This run uses the IHP SG13G2 PDK with a modified .lib file. The gates' delay, capacitance and power values were changed, so the results differ from those of the original IHP SG13G2. The other PDK files (.lef, .gds, wire RC) are unchanged.

## config.mk

```make
export PLATFORM = ihp-sg13g2
export DESIGN_NAME = id_fetch_queue_dec_flat
export DESIGN_NICKNAME = d
export VERILOG_FILES = /design/src/rtl/id_fetch_queue_dec_if.sv /design/src/rtl/id_fetch_queue_dec.sv /design/src/flat_wrapper.sv
export SDC_FILE = /design/constraint.sdc
export NUM_CORES = 1
export LEC_CHECK = 0
export BUFFER_PORTS_ARGS = -buffer_cell sg13g2_buf_2
export CAP_MARGIN = 10
export CORE_UTILIZATION = 58
export CTS_CLUSTER_SIZE = 7
export DETAILED_ROUTE_END_ITERATION = 7
export GPL_ROUTABILITY_DRIVEN = 0
export LIB_FILES = /design/modified/sg13g2_stdcell_typ_1p20V_25C.lib
export PLACE_DENSITY = 0.82
export SYNTH_ARGS = -nofsm -noshare
export SYNTH_HDL_FRONTEND = slang
export SYNTH_SLANG_ARGS = --single-unit
```

## constraint.sdc

```tcl
create_clock -name clk -period 2.18 [get_ports clk]
set_clock_uncertainty 0.2 [all_clocks]
set_input_delay 0 -clock clk [delete_from_list [all_inputs] [get_ports clk]]
set_output_delay 0 -clock clk [all_outputs]
set_load 0.05 [all_outputs]
```

## src/rtl/id_fetch_queue_dec_if.sv

```systemverilog
// Fetch-to-decode queue bus: fetch-side push handshake, flush, and decoded result handshake.
// The DUT uses the slave modport; the producer/consumer environment uses master.
interface id_fetch_queue_dec_if #(
   parameter int XLEN       = 32,
   parameter int ADDR_WIDTH = 32
);
   logic                  flush;
   logic                  in_valid;
   logic                  in_ready;
   logic [31:0]           in_inst;
   logic [ADDR_WIDTH-1:0] in_addr;
   logic                  out_valid;
   logic                  out_ready;
   logic [31:0]           out_inst;
   logic [ADDR_WIDTH-1:0] out_addr;
   logic [4:0]            rs1;
   logic [4:0]            rs2;
   logic [4:0]            rd;
   logic [11:0]           csr_addr;
   logic [XLEN-1:0]       imm;
   logic [2:0]            fmt;
   logic [2:0]            funct3;
   logic                  rd_we;
   logic                  illegal;

   modport master (
      output flush, in_valid, in_inst, in_addr, out_ready,
      input  in_ready, out_valid, out_inst, out_addr, rs1, rs2, rd,
             csr_addr, imm, fmt, funct3, rd_we, illegal
   );

   modport slave (
      input  flush, in_valid, in_inst, in_addr, out_ready,
      output in_ready, out_valid, out_inst, out_addr, rs1, rs2, rd,
             csr_addr, imm, fmt, funct3, rd_we, illegal
   );
endinterface

```

## src/rtl/id_fetch_queue_dec.sv

```systemverilog
// Registered RV32I decode stage: DEPTH-entry instruction FIFO, head decoder, and an
// output register behind a valid/ready handshake, with single-cycle flush.
module id_fetch_queue_dec #(
   parameter int XLEN       = 32,
   parameter int ADDR_WIDTH = 32,
   parameter int DEPTH      = 4
) (
   input  logic                clk,
   input  logic                rst,
   id_fetch_queue_dec_if.slave q_if
);
   localparam int PTR_W = $clog2(DEPTH);
   localparam int CNT_W = PTR_W + 1;
   localparam logic [CNT_W-1:0] FULL_CNT = CNT_W'(DEPTH);

   typedef enum logic [2:0] {
      FMT_R   = 3'd0,
      FMT_I   = 3'd1,
      FMT_IL  = 3'd2,
      FMT_S   = 3'd3,
      FMT_B   = 3'd4,
      FMT_U   = 3'd5,
      FMT_J   = 3'd6,
      FMT_ILL = 3'd7
   } fmt_e;

   function automatic logic [XLEN-1:0] sext32(input logic [31:0] v);
      return XLEN'($signed(v));
   endfunction

   logic [31:0]           r_inst_mem [DEPTH];
   logic [ADDR_WIDTH-1:0] r_addr_mem [DEPTH];
   logic [PTR_W-1:0]      r_wr_ptr;
   logic [PTR_W-1:0]      r_rd_ptr;
   logic [CNT_W-1:0]      r_count;

   logic                  r_out_valid;
   logic [31:0]           r_out_inst;
   logic [ADDR_WIDTH-1:0] r_out_addr;
   logic [4:0]            r_rs1;
   logic [4:0]            r_rs2;
   logic [4:0]            r_rd;
   logic [11:0]           r_csr_addr;
   logic [XLEN-1:0]       r_imm;
   logic [2:0]            r_fmt;
   logic [2:0]            r_funct3;
   logic                  r_rd_we;
   logic                  r_illegal;

   logic                  w_in_ready;
   logic                  w_push;
   logic                  w_pop;
   logic [31:0]           w_head;
   fmt_e                  w_fmt;
   logic [4:0]            w_rs1;
   logic [4:0]            w_rs2;
   logic [4:0]            w_rd;
   logic [11:0]           w_csr_addr;
   logic [XLEN-1:0]       w_imm;
   logic [2:0]            w_funct3;
   logic                  w_illegal;

   assign w_in_ready = (r_count != FULL_CNT);
   assign w_push     = q_if.in_valid && w_in_ready;
   assign w_pop      = (r_count != CNT_W'(0)) && (!r_out_valid || q_if.out_ready);
   assign w_head     = r_inst_mem[r_rd_ptr];

   // Decode the FIFO head; fields unused by the format stay zero
   always_comb begin
      w_rs1      = 5'd0;
      w_rs2      = 5'd0;
      w_rd       = 5'd0;
      w_imm      = {XLEN{1'b0}};
      w_funct3   = 3'd0;
      w_illegal  = 1'b0;
      w_csr_addr = 12'd0;
      case (w_head[6:0])
         7'b0110011:                         w_fmt = FMT_R;
         7'b0010011, 7'b1100111, 7'b1110011: w_fmt = FMT_I;
         7'b0000011:                         w_fmt = FMT_IL;
         7'b0100011:                         w_fmt = FMT_S;
         7'b1100011:                         w_fmt = FMT_B;
         7'b0110111, 7'b0010111:             w_fmt = FMT_U;
         7'b1101111:                         w_fmt = FMT_J;
         default:                            w_fmt = FMT_ILL;
      endcase
      case (w_fmt)
         FMT_R: begin
            w_rs1    = w_head[19:15];
            w_rs2    = w_head[24:20];
            w_rd     = w_head[11:7];
            w_funct3 = w_head[14:12];
         end
         FMT_I, FMT_IL: begin
            w_rs1    = w_head[19:15];
            w_rd     = w_head[11:7];
            w_funct3 = w_head[14:12];
            w_imm    = sext32({{20{w_head[31]}}, w_head[31:20]});
         end
         FMT_S: begin
            w_rs1    = w_head[19:15];
            w_rs2    = w_head[24:20];
            w_funct3 = w_head[14:12];
            w_imm    = sext32({{20{w_head[31]}}, w_head[31:25], w_head[11:7]});
         end
         FMT_B: begin
            w_rs1    = w_head[19:15];
            w_rs2    = w_head[24:20];
            w_funct3 = w_head[14:12];
            w_imm    = sext32({{19{w_head[31]}}, w_head[31], w_head[7],
                               w_head[30:25], w_head[11:8], 1'b0});
         end
         FMT_U: begin
            w_rd  = w_head[11:7];
            w_imm = sext32({w_head[31:12], 12'd0});
         end
         FMT_J: begin
            w_rd  = w_head[11:7];
            w_imm = sext32({{11{w_head[31]}}, w_head[31], w_head[19:12],
                            w_head[20], w_head[30:21], 1'b0});
         end
         default: begin
            w_illegal = 1'b1;
         end
      endcase
      if (w_head[6:0] == 7'b1110011) begin
         w_csr_addr = w_head[31:20];
      end else begin
         w_csr_addr = 12'd0;
      end
   end

   // FIFO storage; payload needs no reset because only counted entries are ever read
   always_ff @(posedge clk) begin
      if (rst && !q_if.flush && w_push) begin
         r_inst_mem[r_wr_ptr] <= q_if.in_inst;
         r_addr_mem[r_wr_ptr] <= q_if.in_addr;
      end
   end

   // Pointers, occupancy and the output register; reset beats flush beats traffic
   always_ff @(posedge clk) begin
      if (!rst) begin
         r_wr_ptr    <= '0;
         r_rd_ptr    <= '0;
         r_count     <= '0;
         r_out_valid <= 1'b0;
         r_out_inst  <= 32'd0;
         r_out_addr  <= '0;
         r_rs1       <= 5'd0;
         r_rs2       <= 5'd0;
         r_rd        <= 5'd0;
         r_csr_addr  <= 12'd0;
         r_imm       <= '0;
         r_fmt       <= 3'd0;
         r_funct3    <= 3'd0;
         r_rd_we     <= 1'b0;
         r_illegal   <= 1'b0;
      end else if (q_if.flush) begin
         r_wr_ptr    <= '0;
         r_rd_ptr    <= '0;
         r_count     <= '0;
         r_out_valid <= 1'b0;
      end else begin
         if (w_push) begin
            r_wr_ptr <= r_wr_ptr + PTR_W'(1);
         end
         case ({w_push, w_pop})
            2'b10:   r_count <= r_count + CNT_W'(1);
            2'b01:   r_count <= r_count - CNT_W'(1);
            default: r_count <= r_count;
         endcase
         if (w_pop) begin
            r_rd_ptr    <= r_rd_ptr + PTR_W'(1);
            r_out_valid <= 1'b1;
            r_out_inst  <= w_head;
            r_out_addr  <= r_addr_mem[r_rd_ptr];
            r_rs1       <= w_rs1;
            r_rs2       <= w_rs2;
            r_rd        <= w_rd;
            r_csr_addr  <= w_csr_addr;
            r_imm       <= w_imm;
            r_fmt       <= w_fmt;
            r_funct3    <= w_funct3;
            r_rd_we     <= (w_rd != 5'd0);
            r_illegal   <= w_illegal;
         end else if (q_if.out_ready) begin
            r_out_valid <= 1'b0;
         end
      end
   end

   assign q_if.in_ready  = w_in_ready;
   assign q_if.out_valid = r_out_valid;
   assign q_if.out_inst  = r_out_inst;
   assign q_if.out_addr  = r_out_addr;
   assign q_if.rs1       = r_rs1;
   assign q_if.rs2       = r_rs2;
   assign q_if.rd        = r_rd;
   assign q_if.csr_addr  = r_csr_addr;
   assign q_if.imm       = r_imm;
   assign q_if.fmt       = r_fmt;
   assign q_if.funct3    = r_funct3;
   assign q_if.rd_we     = r_rd_we;
   assign q_if.illegal   = r_illegal;
endmodule

```

## src/flat_wrapper.sv

```systemverilog
// flat-port wrapper written by rule: the top's interface ports become plain ports
module id_fetch_queue_dec_flat 
#(
   parameter int XLEN       = 32,
   parameter int ADDR_WIDTH = 32,
   parameter int DEPTH      = 4
)
  (clk, rst, q_if_flush, q_if_in_valid, q_if_in_inst, q_if_in_addr, q_if_out_ready, q_if_in_ready, q_if_out_valid, q_if_out_inst, q_if_out_addr, q_if_rs1, q_if_rs2, q_if_rd, q_if_csr_addr, q_if_imm, q_if_fmt, q_if_funct3, q_if_rd_we, q_if_illegal);
  id_fetch_queue_dec_if #(.XLEN(XLEN), .ADDR_WIDTH(ADDR_WIDTH)) q_if_i ();
  input  logic clk;
  input  logic rst;
  input wire logic [$bits(q_if_i.flush)-1:0] q_if_flush;
  input wire logic [$bits(q_if_i.in_valid)-1:0] q_if_in_valid;
  input wire logic [$bits(q_if_i.in_inst)-1:0] q_if_in_inst;
  input wire logic [$bits(q_if_i.in_addr)-1:0] q_if_in_addr;
  input wire logic [$bits(q_if_i.out_ready)-1:0] q_if_out_ready;
  output wire logic [$bits(q_if_i.in_ready)-1:0] q_if_in_ready;
  output wire logic [$bits(q_if_i.out_valid)-1:0] q_if_out_valid;
  output wire logic [$bits(q_if_i.out_inst)-1:0] q_if_out_inst;
  output wire logic [$bits(q_if_i.out_addr)-1:0] q_if_out_addr;
  output wire logic [$bits(q_if_i.rs1)-1:0] q_if_rs1;
  output wire logic [$bits(q_if_i.rs2)-1:0] q_if_rs2;
  output wire logic [$bits(q_if_i.rd)-1:0] q_if_rd;
  output wire logic [$bits(q_if_i.csr_addr)-1:0] q_if_csr_addr;
  output wire logic [$bits(q_if_i.imm)-1:0] q_if_imm;
  output wire logic [$bits(q_if_i.fmt)-1:0] q_if_fmt;
  output wire logic [$bits(q_if_i.funct3)-1:0] q_if_funct3;
  output wire logic [$bits(q_if_i.rd_we)-1:0] q_if_rd_we;
  output wire logic [$bits(q_if_i.illegal)-1:0] q_if_illegal;
  assign q_if_i.flush = q_if_flush;
  assign q_if_i.in_valid = q_if_in_valid;
  assign q_if_i.in_inst = q_if_in_inst;
  assign q_if_i.in_addr = q_if_in_addr;
  assign q_if_i.out_ready = q_if_out_ready;
  assign q_if_in_ready = q_if_i.in_ready;
  assign q_if_out_valid = q_if_i.out_valid;
  assign q_if_out_inst = q_if_i.out_inst;
  assign q_if_out_addr = q_if_i.out_addr;
  assign q_if_rs1 = q_if_i.rs1;
  assign q_if_rs2 = q_if_i.rs2;
  assign q_if_rd = q_if_i.rd;
  assign q_if_csr_addr = q_if_i.csr_addr;
  assign q_if_imm = q_if_i.imm;
  assign q_if_fmt = q_if_i.fmt;
  assign q_if_funct3 = q_if_i.funct3;
  assign q_if_rd_we = q_if_i.rd_we;
  assign q_if_illegal = q_if_i.illegal;
  id_fetch_queue_dec #(.XLEN(XLEN), .ADDR_WIDTH(ADDR_WIDTH), .DEPTH(DEPTH)) u_core (.clk(clk), .rst(rst), .q_if(q_if_i));
endmodule
```

## ihp-sg13g2_excerpts/config.mk

```make
# Excerpt of ihp-sg13g2/config.mk
# A value set with ?= is a default, which the design's own settings replace.
export DONT_USE_CELLS += \
sg13g2_lgcp_1 \
sg13g2_sighold \
sg13g2_slgcp_1 \
sg13g2_dfrbp_2
export IO_PLACER_V ?= Metal2
export IO_PLACER_H ?= Metal3
export MIN_ROUTING_LAYER    ?= Metal2
export MAX_ROUTING_LAYER    ?= Metal5
```

## ihp-sg13g2_excerpts/tech.lef

```lef
# Excerpt of ihp-sg13g2/lef/sg13g2_tech.lef
LAYER Metal2
  TYPE ROUTING ;
  DIRECTION VERTICAL ;
  PITCH 0.48 ;
  WIDTH 0.20 ;
END Metal2
LAYER Metal3
  TYPE ROUTING ;
  DIRECTION HORIZONTAL ;
  PITCH 0.42 ;
  WIDTH 0.20 ;
END Metal3
LAYER Metal4
  TYPE ROUTING ;
  DIRECTION VERTICAL ;
  PITCH 0.48 ;
  WIDTH 0.20 ;
END Metal4
LAYER Metal5
  TYPE ROUTING ;
  DIRECTION HORIZONTAL ;
  PITCH 0.42 ;
  WIDTH 0.20 ;
END Metal5
# Excerpt of ihp-sg13g2/lef/sg13g2_stdcell.lef
SITE CoreSite
  CLASS CORE ;
  SIZE 0.48 BY 3.78 ;
END CoreSite
```

## ihp-sg13g2_excerpts/setRC.tcl

```tcl
# Excerpt of ihp-sg13g2/setRC.tcl
# kohm/um and pF/um, for estimates until the routed wires are extracted.
set_layer_rc -layer Metal2 -resistance 2.53519E-03 -capacitance 1.69121E-04
set_layer_rc -layer Metal3 -resistance 1.54329E-03 -capacitance 1.82832E-04
set_layer_rc -layer Metal4 -resistance 6.31424E-04 -capacitance 1.66454E-04
set_layer_rc -layer Metal5 -resistance 6.84051E-04 -capacitance 8.57431E-05
set_wire_rc -signal -resistance 2.07259E-03 -capacitance 1.73072E-04
set_wire_rc -clock -resistance 2.48603E-03 -capacitance 1.44812E-04
```

## ihp-sg13g2_excerpts/modified/cells.lib

```liberty
/* Modified .lib (not the original IHP SG13G2 values) */
/* Excerpt of the modified library that the flow read. It holds, for a selection of cell families,
   the type with the most total area after synthesis (run 1). It also covers part of the worst setup
   path after synthesis (run 1). Some of that path's arcs have their delay table, with only the
   index points near the path's slews and loads. Where several tables fit an arc's edges, the
   slowest sets its delay; tables that set no delay on this path are left out. Further tables are
   examples, with their first few index points only. Other cells, attributes and tables are omitted.
   */
/* /design/modified/sg13g2_stdcell_typ_1p20V_25C.lib (modified) */
library (sg13g2_stdcell_typ_1p20V_25C) {
  delay_model : table_lookup;
  capacitive_load_unit (1,pf);
  leakage_power_unit : "1pW";
  time_unit : "1ns";
  voltage_unit : "1V";
  nom_voltage : 1.2;
  power_lut_template (POWER_7x7ds1) {
    variable_1 : input_transition_time;
    variable_2 : total_output_net_capacitance;
  }
  lu_table_template (TIMING_DELAY_7x7ds1) {
    variable_1 : input_net_transition;
    variable_2 : total_output_net_capacitance;
  }
  power_lut_template (passive_POWER_7x1ds1) {
    variable_1 : input_transition_time;
  }
  cell (sg13g2_a21oi_1) {
    area : 9.072;
    cell_leakage_power : 140.807;
    pin (Y) {
      direction : "output";
      function : "!((A1*A2)+B1)";
      max_capacitance : 0.3;
      timing () {
        related_pin : "A1";
        timing_sense : negative_unate;
        timing_type : combinational;
        cell_rise (TIMING_DELAY_7x7ds1) {
          index_1 ("0.0186, 0.0966, 0.174");
          index_2 ("0.001, 0.0234");
          values ( \
            "0.0426883, 0.16262", \
            "0.0661095, 0.192157", \
            "0.0789303, 0.216991" \
          );
        }
      }
    }
    pin (A1) {
      direction : "input";
      capacitance : 0.00346601;
      rise_capacitance : 0.00343381;
      fall_capacitance : 0.00349821;
    }
    pin (A2) {
      direction : "input";
      capacitance : 0.00350691;
      rise_capacitance : 0.00356019;
      fall_capacitance : 0.00345363;
    }
    pin (B1) {
      direction : "input";
      capacitance : 0.00331003;
      rise_capacitance : 0.00339112;
      fall_capacitance : 0.00322896;
    }
  }
  cell (sg13g2_and2_1) {
    area : 9.072;
    cell_leakage_power : 228.433;
    pin (X) {
      direction : "output";
      function : "(A*B)";
      max_capacitance : 0.3;
    }
    pin (A) {
      direction : "input";
      capacitance : 0.00310192;
      rise_capacitance : 0.00310413;
      fall_capacitance : 0.0030997;
    }
    pin (B) {
      direction : "input";
      capacitance : 0.00309407;
      rise_capacitance : 0.00315919;
      fall_capacitance : 0.00302894;
    }
  }
  cell (sg13g2_and3_2) {
    area : 12.7008;
    pin (X) {
      direction : "output";
      function : "(A*B*C)";
      max_capacitance : 0.6;
      timing () {
        related_pin : "C";
        timing_sense : positive_unate;
        timing_type : combinational;
        cell_fall (TIMING_DELAY_7x7ds1) {
          index_1 ("0.0186, 0.0966");
          index_2 ("0.001, 0.0468");
          values ( \
            "0.1041, 0.189227", \
            "0.156037, 0.2421" \
          );
        }
      }
    }
    pin (A) {
      direction : "input";
      capacitance : 0.00311644;
      rise_capacitance : 0.00311189;
      fall_capacitance : 0.00312099;
    }
    pin (B) {
      direction : "input";
      capacitance : 0.00307923;
      rise_capacitance : 0.00313641;
      fall_capacitance : 0.00302205;
    }
    pin (C) {
      direction : "input";
      capacitance : 0.00308396;
      rise_capacitance : 0.00315487;
      fall_capacitance : 0.00301306;
    }
  }
  cell (sg13g2_buf_2) {
    area : 9.072;
    cell_leakage_power : 168.837;
    pin (X) {
      direction : "output";
      function : "A";
      max_capacitance : 0.6;
    }
    pin (A) {
      direction : "input";
      capacitance : 0.00261926;
      rise_capacitance : 0.002663;
      fall_capacitance : 0.00257552;
    }
  }
  cell (sg13g2_buf_8) {
    area : 23.5872;
    pin (X) {
      direction : "output";
      function : "A";
      max_capacitance : 2.4;
      timing () {
        related_pin : "A";
        timing_sense : positive_unate;
        timing_type : combinational;
        cell_rise (TIMING_DELAY_7x7ds1) {
          index_1 ("0.174, 0.3294");
          index_2 ("0.001, 0.1872");
          values ( \
            "0.147845, 0.24282", \
            "0.192305, 0.292859" \
          );
        }
      }
    }
    pin (A) {
      direction : "input";
      capacitance : 0.00856578;
      rise_capacitance : 0.00870885;
      fall_capacitance : 0.00842272;
    }
  }
  cell (sg13g2_dfrbpq_1) {
    area : 48.9888;
    cell_leakage_power : 525.831;
    pin (Q) {
      direction : "output";
      function : "IQ";
      max_capacitance : 0.3;
      timing () {
        related_pin : "CLK";
        timing_sense : non_unate;
        timing_type : rising_edge;
        cell_rise (TIMING_DELAY_7x7ds1) {
          index_1 ("0.0186, 0.0966, 0.174");
          index_2 ("0.001, 0.0234");
          values ( \
            "0.164128, 0.232634", \
            "0.203577, 0.272687", \
            "0.23053, 0.299513" \
          );
        }
      }
    }
    pin (CLK) {
      direction : "input";
      capacitance : 0.00221574;
      rise_capacitance : 0.00237548;
      fall_capacitance : 0.00202938;
      internal_power () {
        rise_power (passive_POWER_7x1ds1) {
          index_1 ("0.0186, 0.0966, 0.174");
          values ( \
            "0.00629668, 0.00607648, 0.00609153" \
          );
        }
      }
    }
    pin (D) {
      direction : "input";
      capacitance : 0.0011357;
      rise_capacitance : 0.00112762;
      fall_capacitance : 0.00114378;
    }
    pin (RESET_B) {
      direction : "input";
      capacitance : 0.00406933;
      rise_capacitance : 0.00407727;
      fall_capacitance : 0.0040627;
    }
    ff (IQ,IQN) {
      clear : "RESET_B'";
      clocked_on : "CLK";
      next_state : "D";
    }
  }
  cell (sg13g2_inv_1) {
    area : 5.4432;
    cell_leakage_power : 81.9042;
    pin (Y) {
      direction : "output";
      function : "!(A)";
      max_capacitance : 0.3;
      timing () {
        related_pin : "A";
        timing_sense : negative_unate;
        timing_type : combinational;
        cell_rise (TIMING_DELAY_7x7ds1) {
          index_1 ("0.0186, 0.0966");
          index_2 ("0.001, 0.0234, 0.039");
          values ( \
            "0.0162461, 0.0670686, 0.101228", \
            "0.0314684, 0.100629, 0.13615" \
          );
        }
      }
    }
    pin (A) {
      direction : "input";
      capacitance : 0.00306817;
      rise_capacitance : 0.00312354;
      fall_capacitance : 0.00301281;
    }
  }
  cell (sg13g2_mux2_1) {
    area : 18.144;
    cell_leakage_power : 332.558;
    pin (X) {
      direction : "output";
      function : "(!S*A0)+(S*A1)";
      max_capacitance : 0.3;
      internal_power () {
        related_pin : "S";
        rise_power (POWER_7x7ds1) {
          index_1 ("0.0186, 0.0966");
          index_2 ("0.001, 0.0234, 0.039");
          values ( \
            "0.0084414, 0.00879535, 0.00882093", \
            "0.00835645, 0.00869246, 0.00874677" \
          );
        }
      }
    }
    pin (A0) {
      direction : "input";
      capacitance : 0.00225225;
      rise_capacitance : 0.00228664;
      fall_capacitance : 0.00221784;
    }
    pin (A1) {
      direction : "input";
      capacitance : 0.00233653;
      rise_capacitance : 0.00237079;
      fall_capacitance : 0.00230228;
    }
    pin (S) {
      direction : "input";
      capacitance : 0.00409075;
      rise_capacitance : 0.00412824;
      fall_capacitance : 0.00405326;
    }
  }
  cell (sg13g2_mux4_1) {
    area : 38.1024;
    pin (X) {
      direction : "output";
      function : "(A0*(!S0*!S1))+(A1*(S0*!S1))+(A2*(!S0*S1))+(A3*(S0*S1))";
      max_capacitance : 0.3;
      timing () {
        related_pin : "S0";
        timing_sense : negative_unate;
        timing_type : combinational;
        when : "(A2 * !A3 * S1)";
        cell_fall (TIMING_DELAY_7x7ds1) {
          index_1 ("0.0186, 0.0966");
          index_2 ("0.001, 0.0234");
          values ( \
            "0.233802, 0.330935", \
            "0.281314, 0.378277" \
          );
        }
      }
    }
    pin (A0) {
      direction : "input";
      capacitance : 0.00225374;
      rise_capacitance : 0.00228896;
      fall_capacitance : 0.00221853;
    }
    pin (A1) {
      direction : "input";
      capacitance : 0.00223539;
      rise_capacitance : 0.00226845;
      fall_capacitance : 0.00220234;
    }
    pin (A2) {
      direction : "input";
      capacitance : 0.00225265;
      rise_capacitance : 0.00228647;
      fall_capacitance : 0.00221883;
    }
    pin (A3) {
      direction : "input";
      capacitance : 0.00230268;
      rise_capacitance : 0.00233555;
      fall_capacitance : 0.0022698;
    }
    pin (S0) {
      direction : "input";
      capacitance : 0.00668151;
      rise_capacitance : 0.00796283;
      fall_capacitance : 0.00540019;
    }
    pin (S1) {
      direction : "input";
      capacitance : 0.00406462;
      rise_capacitance : 0.00410937;
      fall_capacitance : 0.00401987;
    }
  }
  cell (sg13g2_nand2_1) {
    area : 7.2576;
    cell_leakage_power : 102.369;
    pin (Y) {
      direction : "output";
      function : "!(A*B)";
      max_capacitance : 0.3;
      internal_power () {
        related_pin : "B";
        rise_power (POWER_7x7ds1) {
          index_1 ("0.0186, 0.0966");
          index_2 ("0.001, 0.0234");
          values ( \
            "0.00187979, 0.00202197", \
            "0.00173278, 0.00189078" \
          );
        }
      }
    }
    pin (A) {
      direction : "input";
      capacitance : 0.0024819;
      rise_capacitance : 0.00251777;
      fall_capacitance : 0.00244603;
    }
    pin (B) {
      direction : "input";
      capacitance : 0.00256118;
      rise_capacitance : 0.00266259;
      fall_capacitance : 0.00245977;
    }
  }
  cell (sg13g2_nand3b_1) {
    area : 12.7008;
    pin (Y) {
      direction : "output";
      function : "!(!A_N*B*C)";
      max_capacitance : 0.3;
      timing () {
        related_pin : "A_N";
        timing_sense : positive_unate;
        timing_type : combinational;
        cell_fall (TIMING_DELAY_7x7ds1) {
          index_1 ("0.0186, 0.0966, 0.174");
          index_2 ("0.001, 0.0234");
          values ( \
            "0.0814785, 0.229041", \
            "0.115249, 0.262832", \
            "0.136031, 0.283693" \
          );
        }
      }
    }
    pin (A_N) {
      direction : "input";
      capacitance : 0.0019114;
      rise_capacitance : 0.00193717;
      fall_capacitance : 0.00188563;
    }
    pin (B) {
      direction : "input";
      capacitance : 0.00255686;
      rise_capacitance : 0.00264776;
      fall_capacitance : 0.00246595;
    }
    pin (C) {
      direction : "input";
      capacitance : 0.00257126;
      rise_capacitance : 0.00267559;
      fall_capacitance : 0.00246694;
    }
  }
  cell (sg13g2_nor2_1) {
    area : 7.2576;
    cell_leakage_power : 97.8497;
    pin (Y) {
      direction : "output";
      function : "!(A+B)";
      max_capacitance : 0.3;
      timing () {
        related_pin : "A";
        timing_sense : negative_unate;
        timing_type : combinational;
        cell_rise (TIMING_DELAY_7x7ds1) {
          index_1 ("0.0186, 0.0966");
          index_2 ("0.001, 0.0234");
          values ( \
            "0.0545323, 0.224792", \
            "0.0852938, 0.265252" \
          );
        }
      }
    }
    pin (A) {
      direction : "input";
      capacitance : 0.00301027;
      rise_capacitance : 0.00298206;
      fall_capacitance : 0.00303849;
    }
    pin (B) {
      direction : "input";
      capacitance : 0.00288987;
      rise_capacitance : 0.00296284;
      fall_capacitance : 0.00281689;
    }
  }
  cell (sg13g2_o21ai_1) {
    area : 9.072;
    cell_leakage_power : 141.837;
    pin (Y) {
      direction : "output";
      function : "!((A1+A2)*B1)";
      max_capacitance : 0.3;
      timing () {
        related_pin : "B1";
        timing_sense : negative_unate;
        timing_type : combinational;
        when : "(!A1 * A2)";
        cell_fall (TIMING_DELAY_7x7ds1) {
          index_1 ("0.0186, 0.0966");
          index_2 ("0.001, 0.0234");
          values ( \
            "0.0326698, 0.1342", \
            "0.054911, 0.176448" \
          );
        }
      }
    }
    pin (A1) {
      direction : "input";
      capacitance : 0.00374242;
      rise_capacitance : 0.00384524;
      fall_capacitance : 0.0036396;
    }
    pin (A2) {
      direction : "input";
      capacitance : 0.00370807;
      rise_capacitance : 0.00391557;
      fall_capacitance : 0.00350056;
    }
    pin (B1) {
      direction : "input";
      capacitance : 0.00356269;
      rise_capacitance : 0.00366258;
      fall_capacitance : 0.0034628;
    }
  }
  cell (sg13g2_or3_1) {
    area : 12.7008;
    cell_leakage_power : 118.265;
    pin (X) {
      direction : "output";
      function : "(A+B+C)";
      max_capacitance : 0.3;
      timing () {
        related_pin : "A";
        timing_sense : positive_unate;
        timing_type : combinational;
        cell_rise (TIMING_DELAY_7x7ds1) {
          index_1 ("0.0186, 0.0966");
          index_2 ("0.001, 0.0234");
          values ( \
            "0.0768221, 0.157314", \
            "0.125476, 0.206438" \
          );
        }
      }
    }
    pin (A) {
      direction : "input";
      capacitance : 0.00233481;
      rise_capacitance : 0.00234433;
      fall_capacitance : 0.00232529;
    }
    pin (B) {
      direction : "input";
      capacitance : 0.00227487;
      rise_capacitance : 0.00230794;
      fall_capacitance : 0.00224179;
    }
    pin (C) {
      direction : "input";
      capacitance : 0.00216277;
      rise_capacitance : 0.00224945;
      fall_capacitance : 0.0020761;
    }
  }
  cell (sg13g2_tiehi) {
    area : 7.2576;
    cell_leakage_power : 66.1954;
    pin (L_HI) {
      direction : "output";
      function : "1";
    }
  }
  cell (sg13g2_xnor2_1) {
    area : 14.5152;
    cell_leakage_power : 290.203;
    pin (Y) {
      direction : "output";
      function : "!(A^B)";
      max_capacitance : 0.3;
      timing () {
        related_pin : "A";
        timing_sense : non_unate;
        timing_type : combinational;
        cell_rise (TIMING_DELAY_7x7ds1) {
          index_1 ("0.0186, 0.0966, 0.174");
          index_2 ("0.001, 0.0234");
          values ( \
            "0.0641874, 0.21997", \
            "0.0966866, 0.257928", \
            "0.116876, 0.290713" \
          );
        }
      }
    }
    pin (A) {
      direction : "input";
      capacitance : 0.00477852;
      rise_capacitance : 0.00480673;
      fall_capacitance : 0.00475031;
    }
    pin (B) {
      direction : "input";
      capacitance : 0.00432506;
      rise_capacitance : 0.00434317;
      fall_capacitance : 0.00430696;
    }
  }
}
```

The following results are with the modified .lib, not the original.
Cells and area after synthesis (run 1), for the excerpt's cell types
{"cell_type": "dfrbpq_1", "count": 397, "area_um2": 19448.6}
{"cell_type": "mux2_1", "count": 266, "area_um2": 4826.3}
{"cell_type": "mux4_1", "count": 56, "area_um2": 2133.7}
{"cell_type": "nand2_1", "count": 144, "area_um2": 1045.1}
{"cell_type": "o21ai_1", "count": 69, "area_um2": 626.0}
{"cell_type": "a21oi_1", "count": 68, "area_um2": 616.9}
{"cell_type": "buf_2", "count": 51, "area_um2": 462.7}
{"cell_type": "buf_8", "count": 15, "area_um2": 353.8}
{"cell_type": "nor2_1", "count": 45, "area_um2": 326.6}
{"cell_type": "and2_1", "count": 29, "area_um2": 263.1}
{"cell_type": "xnor2_1", "count": 6, "area_um2": 87.1}
{"cell_type": "inv_1", "count": 11, "area_um2": 59.9}
{"cell_type": "nand3b_1", "count": 4, "area_um2": 50.8}
{"cell_type": "or3_1", "count": 3, "area_um2": 38.1}
{"cell_type": "and3_2", "count": 1, "area_um2": 12.7}
{"cell_type": "tiehi", "count": 1, "area_um2": 7.3}
{"cell_type": "other types (20)", "count": 197, "area_um2": 2103.5}
{"cell_type": "total", "count": 1363, "area_um2": 32462.0}

Cell delays on the worst setup path before layout (run 1)
Ideal clock, no wire load.
{"block": "synth_launch", "path_type": "reg2reg", "launch_clk_at_ns": 0.0000}
{"cell_type": "dfrbpq_1", "pins": "CLK->Q", "edges": "rise->rise", "input_slew_ns": 0.0000, "fanout": 1, "output_load_pF": 0.0173, "cell_delay_ns": 0.2046, "t_out_ns": 0.2046}
{"cell_type": "buf_16", "pins": "A->X", "edges": "rise->rise", "input_slew_ns": 0.0838, "fanout": 8, "output_load_pF": 0.0644, "cell_delay_ns": 0.1252, "t_out_ns": 0.3298}
{"cell_type": "mux4_1", "pins": "S0->X", "edges": "rise->fall", "input_slew_ns": 0.0408, "fanout": 1, "output_load_pF": 0.0036, "cell_delay_ns": 0.2583, "t_out_ns": 0.5882}
{"cell_type": "buf_4", "pins": "A->X", "edges": "fall->fall", "input_slew_ns": 0.0482, "fanout": 9, "output_load_pF": 0.0261, "cell_delay_ns": 0.1177, "t_out_ns": 0.7058}
{"cell_type": "nand3b_1", "pins": "A_N->Y", "edges": "fall->fall", "input_slew_ns": 0.0444, "fanout": 1, "output_load_pF": 0.0030, "cell_delay_ns": 0.1059, "t_out_ns": 0.8117}
{"cell_type": "and3_2", "pins": "C->X", "edges": "fall->fall", "input_slew_ns": 0.0607, "fanout": 1, "output_load_pF": 0.0084, "cell_delay_ns": 0.1460, "t_out_ns": 0.9577}
{"cell_type": "buf_8", "pins": "A->X", "edges": "fall->fall", "input_slew_ns": 0.0396, "fanout": 10, "output_load_pF": 0.0366, "cell_delay_ns": 0.1070, "t_out_ns": 1.0648}
{"cell_type": "o21ai_1", "pins": "A1->Y", "edges": "fall->rise", "input_slew_ns": 0.0373, "fanout": 3, "output_load_pF": 0.0160, "cell_delay_ns": 0.1921, "t_out_ns": 1.2568}
{"cell_type": "buf_8", "pins": "A->X", "edges": "rise->rise", "input_slew_ns": 0.2067, "fanout": 10, "output_load_pF": 0.0366, "cell_delay_ns": 0.1756, "t_out_ns": 1.4325}
{"cell_type": "o21ai_1", "pins": "B1->Y", "edges": "rise->fall", "input_slew_ns": 0.0498, "fanout": 1, "output_load_pF": 0.0011, "cell_delay_ns": 0.0423, "t_out_ns": 1.4747}
{"block": "synth_capture", "t_arrival_ns": 1.4747, "required_time_ns": 1.8438, "path_slack_ns": 0.3691}

The following results are with the modified .lib, not the original.
==> run_results.csv, run 1 <==
group,metric,value,unit
timing,fin_ws,0.0656,ns
synth,synth_area_leaders,"dfrbpq_1, mux2_1, mux4_1",
grt,grtUsageTotal,12.0,%
power,ir_worst_vdd,3.84,mV
placed_design,dpl-instance-area,37200,µm²
grt,gr-total-overflow,0,
clock_network,clock_latency,0.52,ns
final_layout,fillers,1932,
routing,detail-route-antenna-nets,0,
timing,max_slew_margin,83.7,%
outcome,status,"finished with violations",
synth,synth_top_cell_area_share,59.9,%
hold_path,hold_end,"u_core.r_inst_mem[0][26]",
clock_network,clk_pin_slew_worst_paths,0.03,ns
final_layout,n_antenna_cell,0,
timing,holdWs,0.0267,ns
hold_path,hp-start,"q_if_in_inst[26]",
placed_design,dp.cells,2001,
critical_path,timing.rr.end,"u_core.q_if.imm[18]",
final_layout,num-nets-final,2285,
hold_path,hp-class,"input port to flip-flop",
timing,setup_viol,0,
synth,yosysUniqueCellTypes,36,
grt,grt_pass1_wl,103000,µm
critical_path,critical_path_arrival,2.30,ns
final_layout,finalInstanceArea,43100,µm²
synth,ys.flop_type,"dfrbpq_1",
grt,use_metal2,31.2,%
die,row_count,62,
clock_network,cts_tree,"done",
routing,remaining_drc_errors,0,
final_layout,final_cells,2222,
clock_network,clock_sinks,397,
critical_path,path_max_fanout,8,
grt,metal4_usage,0.454,%
placed_design,io_buffers,201,
power,cellPowerDensity,310,nW/µm²
timing,worst-slew-pin-transition,0.409,ns
grt,grt_max_degree,17,
critical_path,crit_start,"q_if_flush",
critical_path,cp_slowest_stage_delay,0.54,ns
die,die_w,272,µm
timing,drv_fanout,1,
synth,synthMostInstantiatedCell,"dfrbpq_1",
synth,synth_largest_area_cell,"dfrbpq_1",
die,initial_core_util,58.7,%
routing,wirelength,68400,µm
synth,ys_ff_latch,397,
timing,finalCritPeriodShare,97.0,%
critical_path,crit_required,2.36,ns
hold_path,holdPathStages,3,
clock_network,cts.path.max_buffers,3,
critical_path,crit_slowest_cell,"dlygate4sd3_1",
grt,busiest_layer,"Metal2",
timing,drv_slew,0,
routing,vias,13200,
timing,layout_min_cycle_time,2.11,ns
timing,hold_viol,0,
synth,yosys_warnings,1,
outcome,violations,"fanout limit",
critical_path,path_cells,"dlygate4sd3_1 > buf_2 > inv_1 > nand2_1 > dlygate4sd3_1 > or4_1 > buf_2 > buf_2 > mux2_1",
critical_path,cpMostUsedCell,"buf_2",
timing,rsz0062_at_grt,"no",
clock_network,cts_buffers,74,
grt,grt_util_metal3,17.6,%
clock_network,root_buffer,"buf_8",
critical_path,path_class,"input port to flip-flop",
critical_path,ff2ff_path_depth,7,
timing,fmax,473,MHz
die,core,55300,µm²
routing,via_per_inst,5.92,
critical_path,startpoint_type,"input port",
routing,wl_per_cell,30.8,µm
critical_path,path_buf_inv,6,
die,taps,0,
placed_design,dp.final_hpwl,48000,µm
synth,synth-seq-area-share,59.9,%
grt,grt_pass1_vias,13800,
placed_design,pre_cts_slack,-0.0370,ns
critical_path,r2r_slack,0.08,ns
timing,fin_tns_setup,0,ns
critical_path,cp-end-kind,"flip-flop",
synth,syn_avg_cell_area,23.8,µm²
die,dieArea,73800,µm²
clock_network,htree_levels,4,
flow_run,cap_violations,0,
synth,syn_inst,1363,
routing,dr.first_iter.drc_count,765,
synth,netlist_top_cells_count,"dfrbpq_1, mux2_1, nand2_1, o21ai_1, a21oi_1",
die,ios,202,
grt,antenna_found_initial,0,
final_layout,area_growth,32.6,%
final_layout,drive_above_1_share,15.8,%
synth,synthesis.area,32500,µm²
critical_path,crit_family,"buffers and inverters",
die,fp.dieH,272,µm
power,cellLeakagePower,1280,nW
routing,drt_pre_antenna_iters,5,
per-stage QoR:
stage | utilization [%] | total power, mW
global placement | 67.1 | 7.87
finish | 77.8 | 13.3
floorplan | - | 7.50
detailed placement | 67.1 | 7.93
CTS | 77.4 | 13.3
global route | 77.8 | 13.8
tightest hold or removal path: cells and delay by family:
family | cells | cell delay (ns)
mux | 1 | 0.12
buf+inv | 2 | 0.55
kinds of logic (layout without fill, tap and decap cells):
logic type / Yosys count / in the layout / synth area share [%]
and+or+nand+nor: 314 / 314 / 8.19
muxes: 322 / 322 / 21.4
buffers and inverters: 128 / 591 / 4.16
other: 1 / 397 / 0.0224
xor gates and xnor gates: 7 / 7 / 0.313
DFF: 397 / 397 / 59.9
AOI/OAI and AO/OA: 194 / 194 / 5.96
power breakdown:
group          switching, mW  internal [mW]  total (mW)
Combinational          0.886          0.744        1.63
Sequential             0.274           6.16        6.44
Clock                   2.27           3.01        5.28
worst max path at each step:
stage          cells past startpoint                       end
6_report                           9  u_core.r_addr_mem[2][30]
5_1_grt                            9  u_core.r_addr_mem[2][30]
4_1_cts                            7  u_core.r_inst_mem[0][25]
3_5_place_dp                       8  u_core.q_if.out_inst[15]
3_3_place_gp                       8  u_core.q_if.out_inst[15]
2_1_floorplan                      9       u_core.q_if.imm[22]
what timing repair did:
action	in CTS	in global routing
hold buffers	121	4
setup buffers	1	13
setup endpoints to repair	20	149
gates resized for setup	3	21
endpoints found under the hold margin	300	8
pin swaps	1	4
sequential cells by signal, summed over array words and instances, names as in the netlist, named ones only:
signal,count
u_core.q_if.illegal,1
u_core.r_inst_mem,128
u_core.q_if.rd_we,1
u_core.q_if.out_inst,32
u_core.q_if.out_valid,1
u_core.q_if.rs2,5
u_core.q_if.imm,32
u_core.r_rd_ptr,2
u_core.q_if.fmt,3
u_core.q_if.rd,5
u_core.r_count,3
u_core.q_if.rs1,5
u_core.q_if.funct3,3
u_core.q_if.out_addr,32
u_core.r_wr_ptr,2
u_core.q_if.csr_addr,12
u_core.r_addr_mem,128
cell type report:
class,instances,area (µm²),area share [%]
sequential,397,19500,45.2
multi-input combinational,837,11700,27.1
timing repair buffer,498,5320,12.3
clock buffer,82,3670,8.52
tie,397,2880,6.69
inverter,11,59.9,0.139
layer usage:
metal | wire length (µm) | part of all wire [%]
Metal5 | 16 | 0.023
Metal4 | 2480 | 3.6
Metal3 | 28200 | 41
Metal2 | 37700 | 55
cells in the final DEF (no fill, tap or decap), types with 56 or more instances in the layout:
| master | netlist | routed |
|---|---|---|
| mux2_1 | 266 | 266 |
| dfrbpq_1 | 397 | 395 |
| buf_2 | 51 | 240 |
| dlygate4sd3_1 | 0 | 125 |
| buf_16 | 1 | 80 |
| buf_1 | 41 | 121 |
| nand2_1 | 144 | 144 |
| o21ai_1 | 69 | 69 |
| mux4_1 | 56 | 56 |
| a21oi_1 | 68 | 67 |
| tiehi | 1 | 397 |
(Power assumes the default switching activity.)
==> inputs of run 2 (changes only) <==
Settings changed: PLACE_DENSITY 0.82 to 0.88.
The following results are with the modified .lib, not the original.
==> run_results.csv, run 2 (same netlist as run 1, synthesis figures left out) <==
group,metric,value,unit
routing,vias,13800,
timing,drv_slew,0,
critical_path,critical_path_arrival,2.27,ns
routing,wl_metal3,28700,µm
final_layout,area_growth,31.8,%
critical_path,cp-end-kind,"flip-flop",
power,p_total,13.4,mW
grt,grtUsageTotal,13.1,%
die,row_count,62,
flow_run,cap_violations,0,
placed_design,pre_cts_slack,0.0215,ns
clock_network,clk_pin_slew_worst_paths,0.03,ns
timing,worst-slew-pin-transition,0.371,ns
grt,grt_max_degree,17,
critical_path,path_class,"flip-flop to flip-flop",
die,die_w,272,µm
routing,detail-route-antenna-nets,0,
final_layout,mostFrequentLayoutCell,"tiehi",
final_layout,register_area,19500,µm²
grt,grt_pass1_vias,14100,
clock_network,htree_levels,4,
critical_path,crit_slowest_cell,"dfrbpq_1",
timing,layout_min_cycle_time,2.13,ns
timing,fmax,469,MHz
timing,max_slew_margin,85.2,%
power,seqPwrFrac,48.1,%
routing,wl_metal2,41600,µm
power,p_sw_share,26.1,%
critical_path,startpoint_type,"flip-flop",
critical_path,path_max_fanout,8,
power,p_switching,3.50,mW
grt,antenna_found_initial,0,
routing,remaining_drc_errors,0,
routing,via_per_inst,6.25,
power,pwr-share-comb,12.5,%
placed_design,dp.final_hpwl,49300,µm
placed_design,io_buffers,201,
routing,wl_per_cell,34.1,µm
final_layout,n_antenna_cell,0,
clock_network,cts_buffers,74,
critical_path,cp_slowest_stage_delay,0.30,ns
clock_network,cts_tree,"done",
die,core,55300,µm²
die,initial_core_util,58.7,%
grt,grt_pass1_wl,112000,µm
routing,drt_pre_antenna_iters,5,
grt,gr-total-overflow,0,
clock_network,clock_sinks,397,
timing,setup_viol,0,
clock_network,cts.path.max_buffers,3,
routing,wl_metal4,4920,µm
final_layout,drive_above_1_share,15.8,%
power,cellPowerDensity,313,nW/µm²
outcome,violations,"fanout limit",
timing,drv_fanout,1,
critical_path,path_cells,"buf_8 > mux4_1 > nand3b_1 > nor3_1 > buf_2 > a221oi_1 > o21ai_1",
power,ir_worst_vdd,14.0,mV
outcome,status,"finished with violations",
power,cellLeakagePower,1310,nW
power,internal-power,9.90,mW
critical_path,crit_required,2.32,ns
final_layout,multiInputGateArea,11700,µm²
die,ios,202,
clock_network,clock_latency,0.51,ns
timing,finalCritPeriodShare,97.8,%
clock_network,root_buffer,"buf_8",
final_layout,num-nets-final,2274,
die,fp.dieH,272,µm
final_layout,largestRegisters,"u_core.r_addr_mem x128, u_core.r_inst_mem x128",
timing,fin_ws,0.0482,ns
timing,hold_viol,0,
routing,wirelength,75400,µm
final_layout,layout_common_cells,"tiehi, dfrbpq_1, mux2_1",
die,taps,0,
power,clock_power_share,39.4,%
die,dieArea,73800,µm²
hold_path,hp-class,"input port to flip-flop",
final_layout,fillers,1849,
routing,dr.first_iter.drc_count,981,
==> run 2: cell types whose count changed in the layout (fill, tap and decap cells not counted) <==
cell / previous run / this run
buf_4: 8 / 3
dfrbpq_1: 395 / 396
dfrbpq_2: 2 / 1
dlygate4sd3_1: 125 / 110
and4_1: 1 / 0
and4_2: 1 / 2
buf_1: 121 / 127
buf_8: 6 / 5
buf_2: 240 / 244
==> run 2: stage by stage <==
| stage | instance area, µm² | hold slack (ns) | util (%) | TNS (ns) | cells |
|---|---|---|---|---|---|
| 2_1_floorplan | 35300 | -0.0674 | - | 0 | 1759 |
| 3_3_place_gp | 37200 | 0.0499 | 67.3 | 0 | 2012 |
| 3_5_place_dp | 37200 | 0.0511 | 67.3 | 0 | 2012 |
| 4_1_cts | 42700 | 0.000131 | 77.1 | 0 | 2203 |
| 5_1_grt | 42800 | 0.00893 | 77.3 | -0.0154 | 2211 |
| 6_report | 42800 | 0.0311 | 77.3 | 0 | 2211 |
==> run 2: area by class of cell <==
cell class / count / area share [%]
Clock buffer: 82 / 8.57
Inverter: 11 / 0.140
Multi-Input combinational cell: 837 / 27.3
Sequential cell: 397 / 45.5
Tie cell: 397 / 6.73
Timing Repair Buffer: 487 / 11.8
==> run 2: critical path, delay by kind of cell, from the launching register on <==
family,cells,cell delay (ns)
AOI/OAI and AO/OA,2,0.21
DFF,1,0.30
and+or+nand+nor,2,0.57
buffers and inverters,2,0.43
muxes,1,0.25
==> run 2: timing repair <==
action,in CTS,in global routing
resized for setup,4,17
pin swaps,0,4
endpoints found under the hold margin,318,1
setup buffers,0,7
hold buffers,109,1
endpoints found under the setup margin,3,159
==> run 2: worst paths after layout <==
| check | depth (start not counted) | slack [ns] | to | from |
|---|---|---|---|---|
| max | 7 | 0.05 | u_core.q_if.imm[19] | flip-flop |
| min | 3 | 0.03 | u_core.r_addr_mem[0][3] | q_if_in_addr[3] |
| max reg2reg | 7 | 0.05 | u_core.q_if.imm[19] | flip-flop |
| min reg2reg | 2 | 0.10 | u_core.q_if.out_addr[28] | u_core.q_if.out_addr[28] |
==> run 2: layer usage <==
metal / part of all wire [%] / GRT usage (%)
Metal2: 55 / 35.5
Metal3: 38 / 17.9
Metal4: 6.5 / 1.00
Metal5: 0.13 / 0
==> run 2: power by group through the flow <==
stage | clock network (mW) | registers [mW] | logic [mW]
floorplan | 0 | 6.48 | 1.02
global placement | 0 | 6.43 | 1.44
detailed placement | 0 | 6.46 | 1.48
global route | 5.55 | 6.49 | 1.81
CTS | 5.24 | 6.43 | 1.60
finish | 5.29 | 6.44 | 1.68
==> inputs of run 3 (changes only) <==
Settings changed: ABC_AREA set to 1, CORE_UTILIZATION 58 to 60, PLACE_DENSITY 0.88 to 0.9.
Clock period 2.18 ns to 2.75 ns, I/O delays scaled along.
The following results are with the modified .lib, not the original.
==> run_results.csv, run 3 <==
group,metric,value,unit
final_layout,finalInstanceArea,43200,µm²
critical_path,path_buf_inv,8,
synth,synthMuxAreaShare,1.75,%
power,internal-power,7.58,mW
timing,setup_viol,0,
critical_path,crit_start,"q_if_flush",
power,clock_power_share,40.6,%
die,initial_core_util,61.3,%
timing,finalCritPeriodShare,95.7,%
routing,drt_pre_antenna_iters,7,
power,cellPowerDensity,241,nW/µm²
final_layout,num-nets-final,2896,
synth,synth-seq-area-share,58.8,%
grt,grt_pass1_vias,17000,
synth,yosys_warnings,1,
routing,vias,17700,
final_layout,drive_above_1_share,12.3,%
critical_path,crit_slowest_cell,"dlygate4sd3_1",
synth,syn_avg_cell_area,16.7,µm²
die,dieArea,72800,µm²
power,ir_worst_vdd,18.9,mV
routing,dr.first_iter.drc_count,1619,
synth,syn_inst,1987,
clock_network,clock_latency,0.51,ns
final_layout,layout_common_cells,"nand2_1, dfrbpq_1, tiehi",
synth,ys_ff_latch,397,
die,core,54000,µm²
critical_path,critical_path_arrival,2.77,ns
clock_network,root_buffer,"buf_8",
die,die_w,270,µm
power,seqPwrFrac,48.4,%
timing,hold_viol,0,
grt,grtUsageTotal,14.5,%
routing,detail-route-antenna-nets,0,
clock_network,htree_levels,4,
synth,ys.flop_type,"dfrbpq_1",
synth,netlist_top_cells_count,"nand2_1, dfrbpq_1, o21ai_1, inv_1, a21oi_1",
clock_network,cts_tree,"done",
die,row_count,61,
clock_network,cts.path.max_buffers,3,
critical_path,cp_slowest_stage_delay,0.47,ns
synth,synth_top_cell_area_share,58.8,%
timing,drv_fanout,1,
power,p_switching,2.84,mW
final_layout,largestRegisters,"u_core.r_addr_mem x128, u_core.r_inst_mem x128",
timing,max_slew_margin,79.8,%
clock_network,cts_buffers,74,
power,cellLeakagePower,1160,nW
routing,wl_per_cell,29.1,µm
final_layout,mostFrequentLayoutCell,"nand2_1",
timing,drv_slew,0,
grt,grt_pass1_wl,125000,µm
placed_design,dpl-instance-area,38000,µm²
outcome,status,"finished with violations",
synth,synthMostInstantiatedCell,"nand2_1",
hold_path,hp-class,"input port to flip-flop",
power,p_sw_share,27.3,%
synth,synth_area_leaders,"dfrbpq_1, nand2_1, o21ai_1",
routing,wl_metal3,32000,µm
critical_path,crit_required,2.89,ns
final_layout,area_growth,30.5,%
timing,layout_min_cycle_time,2.63,ns
critical_path,cpMostUsedCell,"inv_1",
critical_path,cp-end-kind,"flip-flop",
flow_run,cap_violations,0,
synth,synthesis.area,33100,µm²
synth,yosysUniqueCellTypes,27,
synth,synth_compound_area_share,17.3,%
critical_path,path_max_fanout,8,
synth,synth-simple-area-share,14.6,%
hold_path,hp-start,"q_if_in_inst[30]",
routing,remaining_drc_errors,0,
timing,fin_tns_setup,0,ns
die,taps,0,
critical_path,path_class,"input port to flip-flop",
placed_design,dp.final_hpwl,52600,µm
die,fp.dieH,270,µm
final_layout,n_antenna_cell,0,
routing,wl_metal4,7880,µm
grt,antenna_found_initial,0,
synth,synth_comb_area_leader,"compound AO/OA/AOI/OAI gates",
clock_network,clk_pin_slew_worst_paths,0.03,ns
outcome,violations,"fanout limit",
routing,wl_metal2,42500,µm
grt,gr-total-overflow,0,
synth,synth_largest_area_cell,"dfrbpq_1",
routing,wirelength,82400,µm
critical_path,startpoint_type,"input port",
die,ios,202,
grt,grt_max_degree,17,
routing,via_per_inst,6.24,
timing,fmax,380,MHz
power,pwr-share-comb,11.0,%
clock_network,clock_sinks,397,
placed_design,io_buffers,201,
critical_path,crit_family,"buffers and inverters",
synth,synth_xor_area_share,0,%
critical_path,path_cells,"dlygate4sd3_1 > buf_2 > dlygate4sd3_1 > inv_1 > nand2_1 > inv_1 > nand2_1 > inv_1 > nand3_1 > buf_1 > buf_1 > o21ai_1",
timing,worst-slew-pin-transition,0.506,ns
power,p_total,10.4,mW
-- run 3: cell types whose count changed after synthesis, sizes merged, moves of 28 or more --
cell    change
a21oi     +110
and2       -29
buf        +28
inv       +168
mux2      -234
mux4       -56
nand2     +340
nand2b     +38
o21ai     +285
-- run 3: path summary, 6_finish.rpt --
kind	end	slack (ns)	cells after the start
setup / recovery	u_core.r_addr_mem[2][15]	0.12	12
hold / removal	u_core.r_inst_mem[2][30]	0.03	4
setup reg to reg	u_core.q_if.rs1[1]	0.17	12
hold reg to reg	u_core.q_if.out_inst[1]	0.10	2
-- run 3: area by class of cell --
cell class | instances | area, µm²
clock buffer | 82 | 3670
fill | 1757 | 10800
inverter | 179 | 992
multi-input combinational | 1265 | 11200
sequential | 397 | 19400
tie | 397 | 2880
timing repair buffer | 513 | 5030
-- run 3: cells by family (layout without fill, tap and decap cells) --
group,after synthesis,count (layout)
buf+inv,324,774
flops,397,397
mux,32,32
simple gates,634,634
compound gates,599,599
other cells,1,397
-- run 3: stage by stage --
stage / util (%) / cells / hold slack [ns] / setup slack (ns)
floorplan: - / 2383 / -0.0648 / 0.999
CTS: 79.8 / 2827 / 0.00196 / 0.100
finish: 79.9 / 2833 / 0.0298 / 0.119
global placement: 70.4 / 2658 / 0.0414 / 0.405
global route: 79.9 / 2833 / 0.00498 / -0.0104
detailed placement: 70.4 / 2659 / 0.0489 / 0.324
-- run 3: worst reg2reg max path: cells and delay by family, from the launching register on --
kind | cells | stage delay [ns]
DFF | 1 | 0.31
buffers and inverters | 7 | 1.35
AOI/OAI and AO/OA | 2 | 0.24
and+or+nand+nor | 3 | 0.36
-- run 3: power by group through the flow --
stage          clock network, mW  logic [mW]  registers, mW
2_1_floorplan                  0       0.624           5.10
3_3_place_gp                   0       0.935           5.04
3_5_place_dp                   0       0.989           5.06
4_1_cts                     4.15        1.07           5.03
5_1_grt                     4.42        1.25           5.08
6_report                    4.23        1.14           5.05
-- run 3: timing repair --
item                                   CTS  global route
hold buffers                            86             3
endpoints found under the hold margin  296             7
setup buffers                            0             3
resized for setup                        0             3
setup endpoints to repair                0            18
-- run 3: metal layers --
metal / track usage, % / share of wire, %
Metal5: 0 / 0.057
Metal4: 1.56 / 9.6
Metal3: 19.8 / 39
Metal2: 38.9 / 52
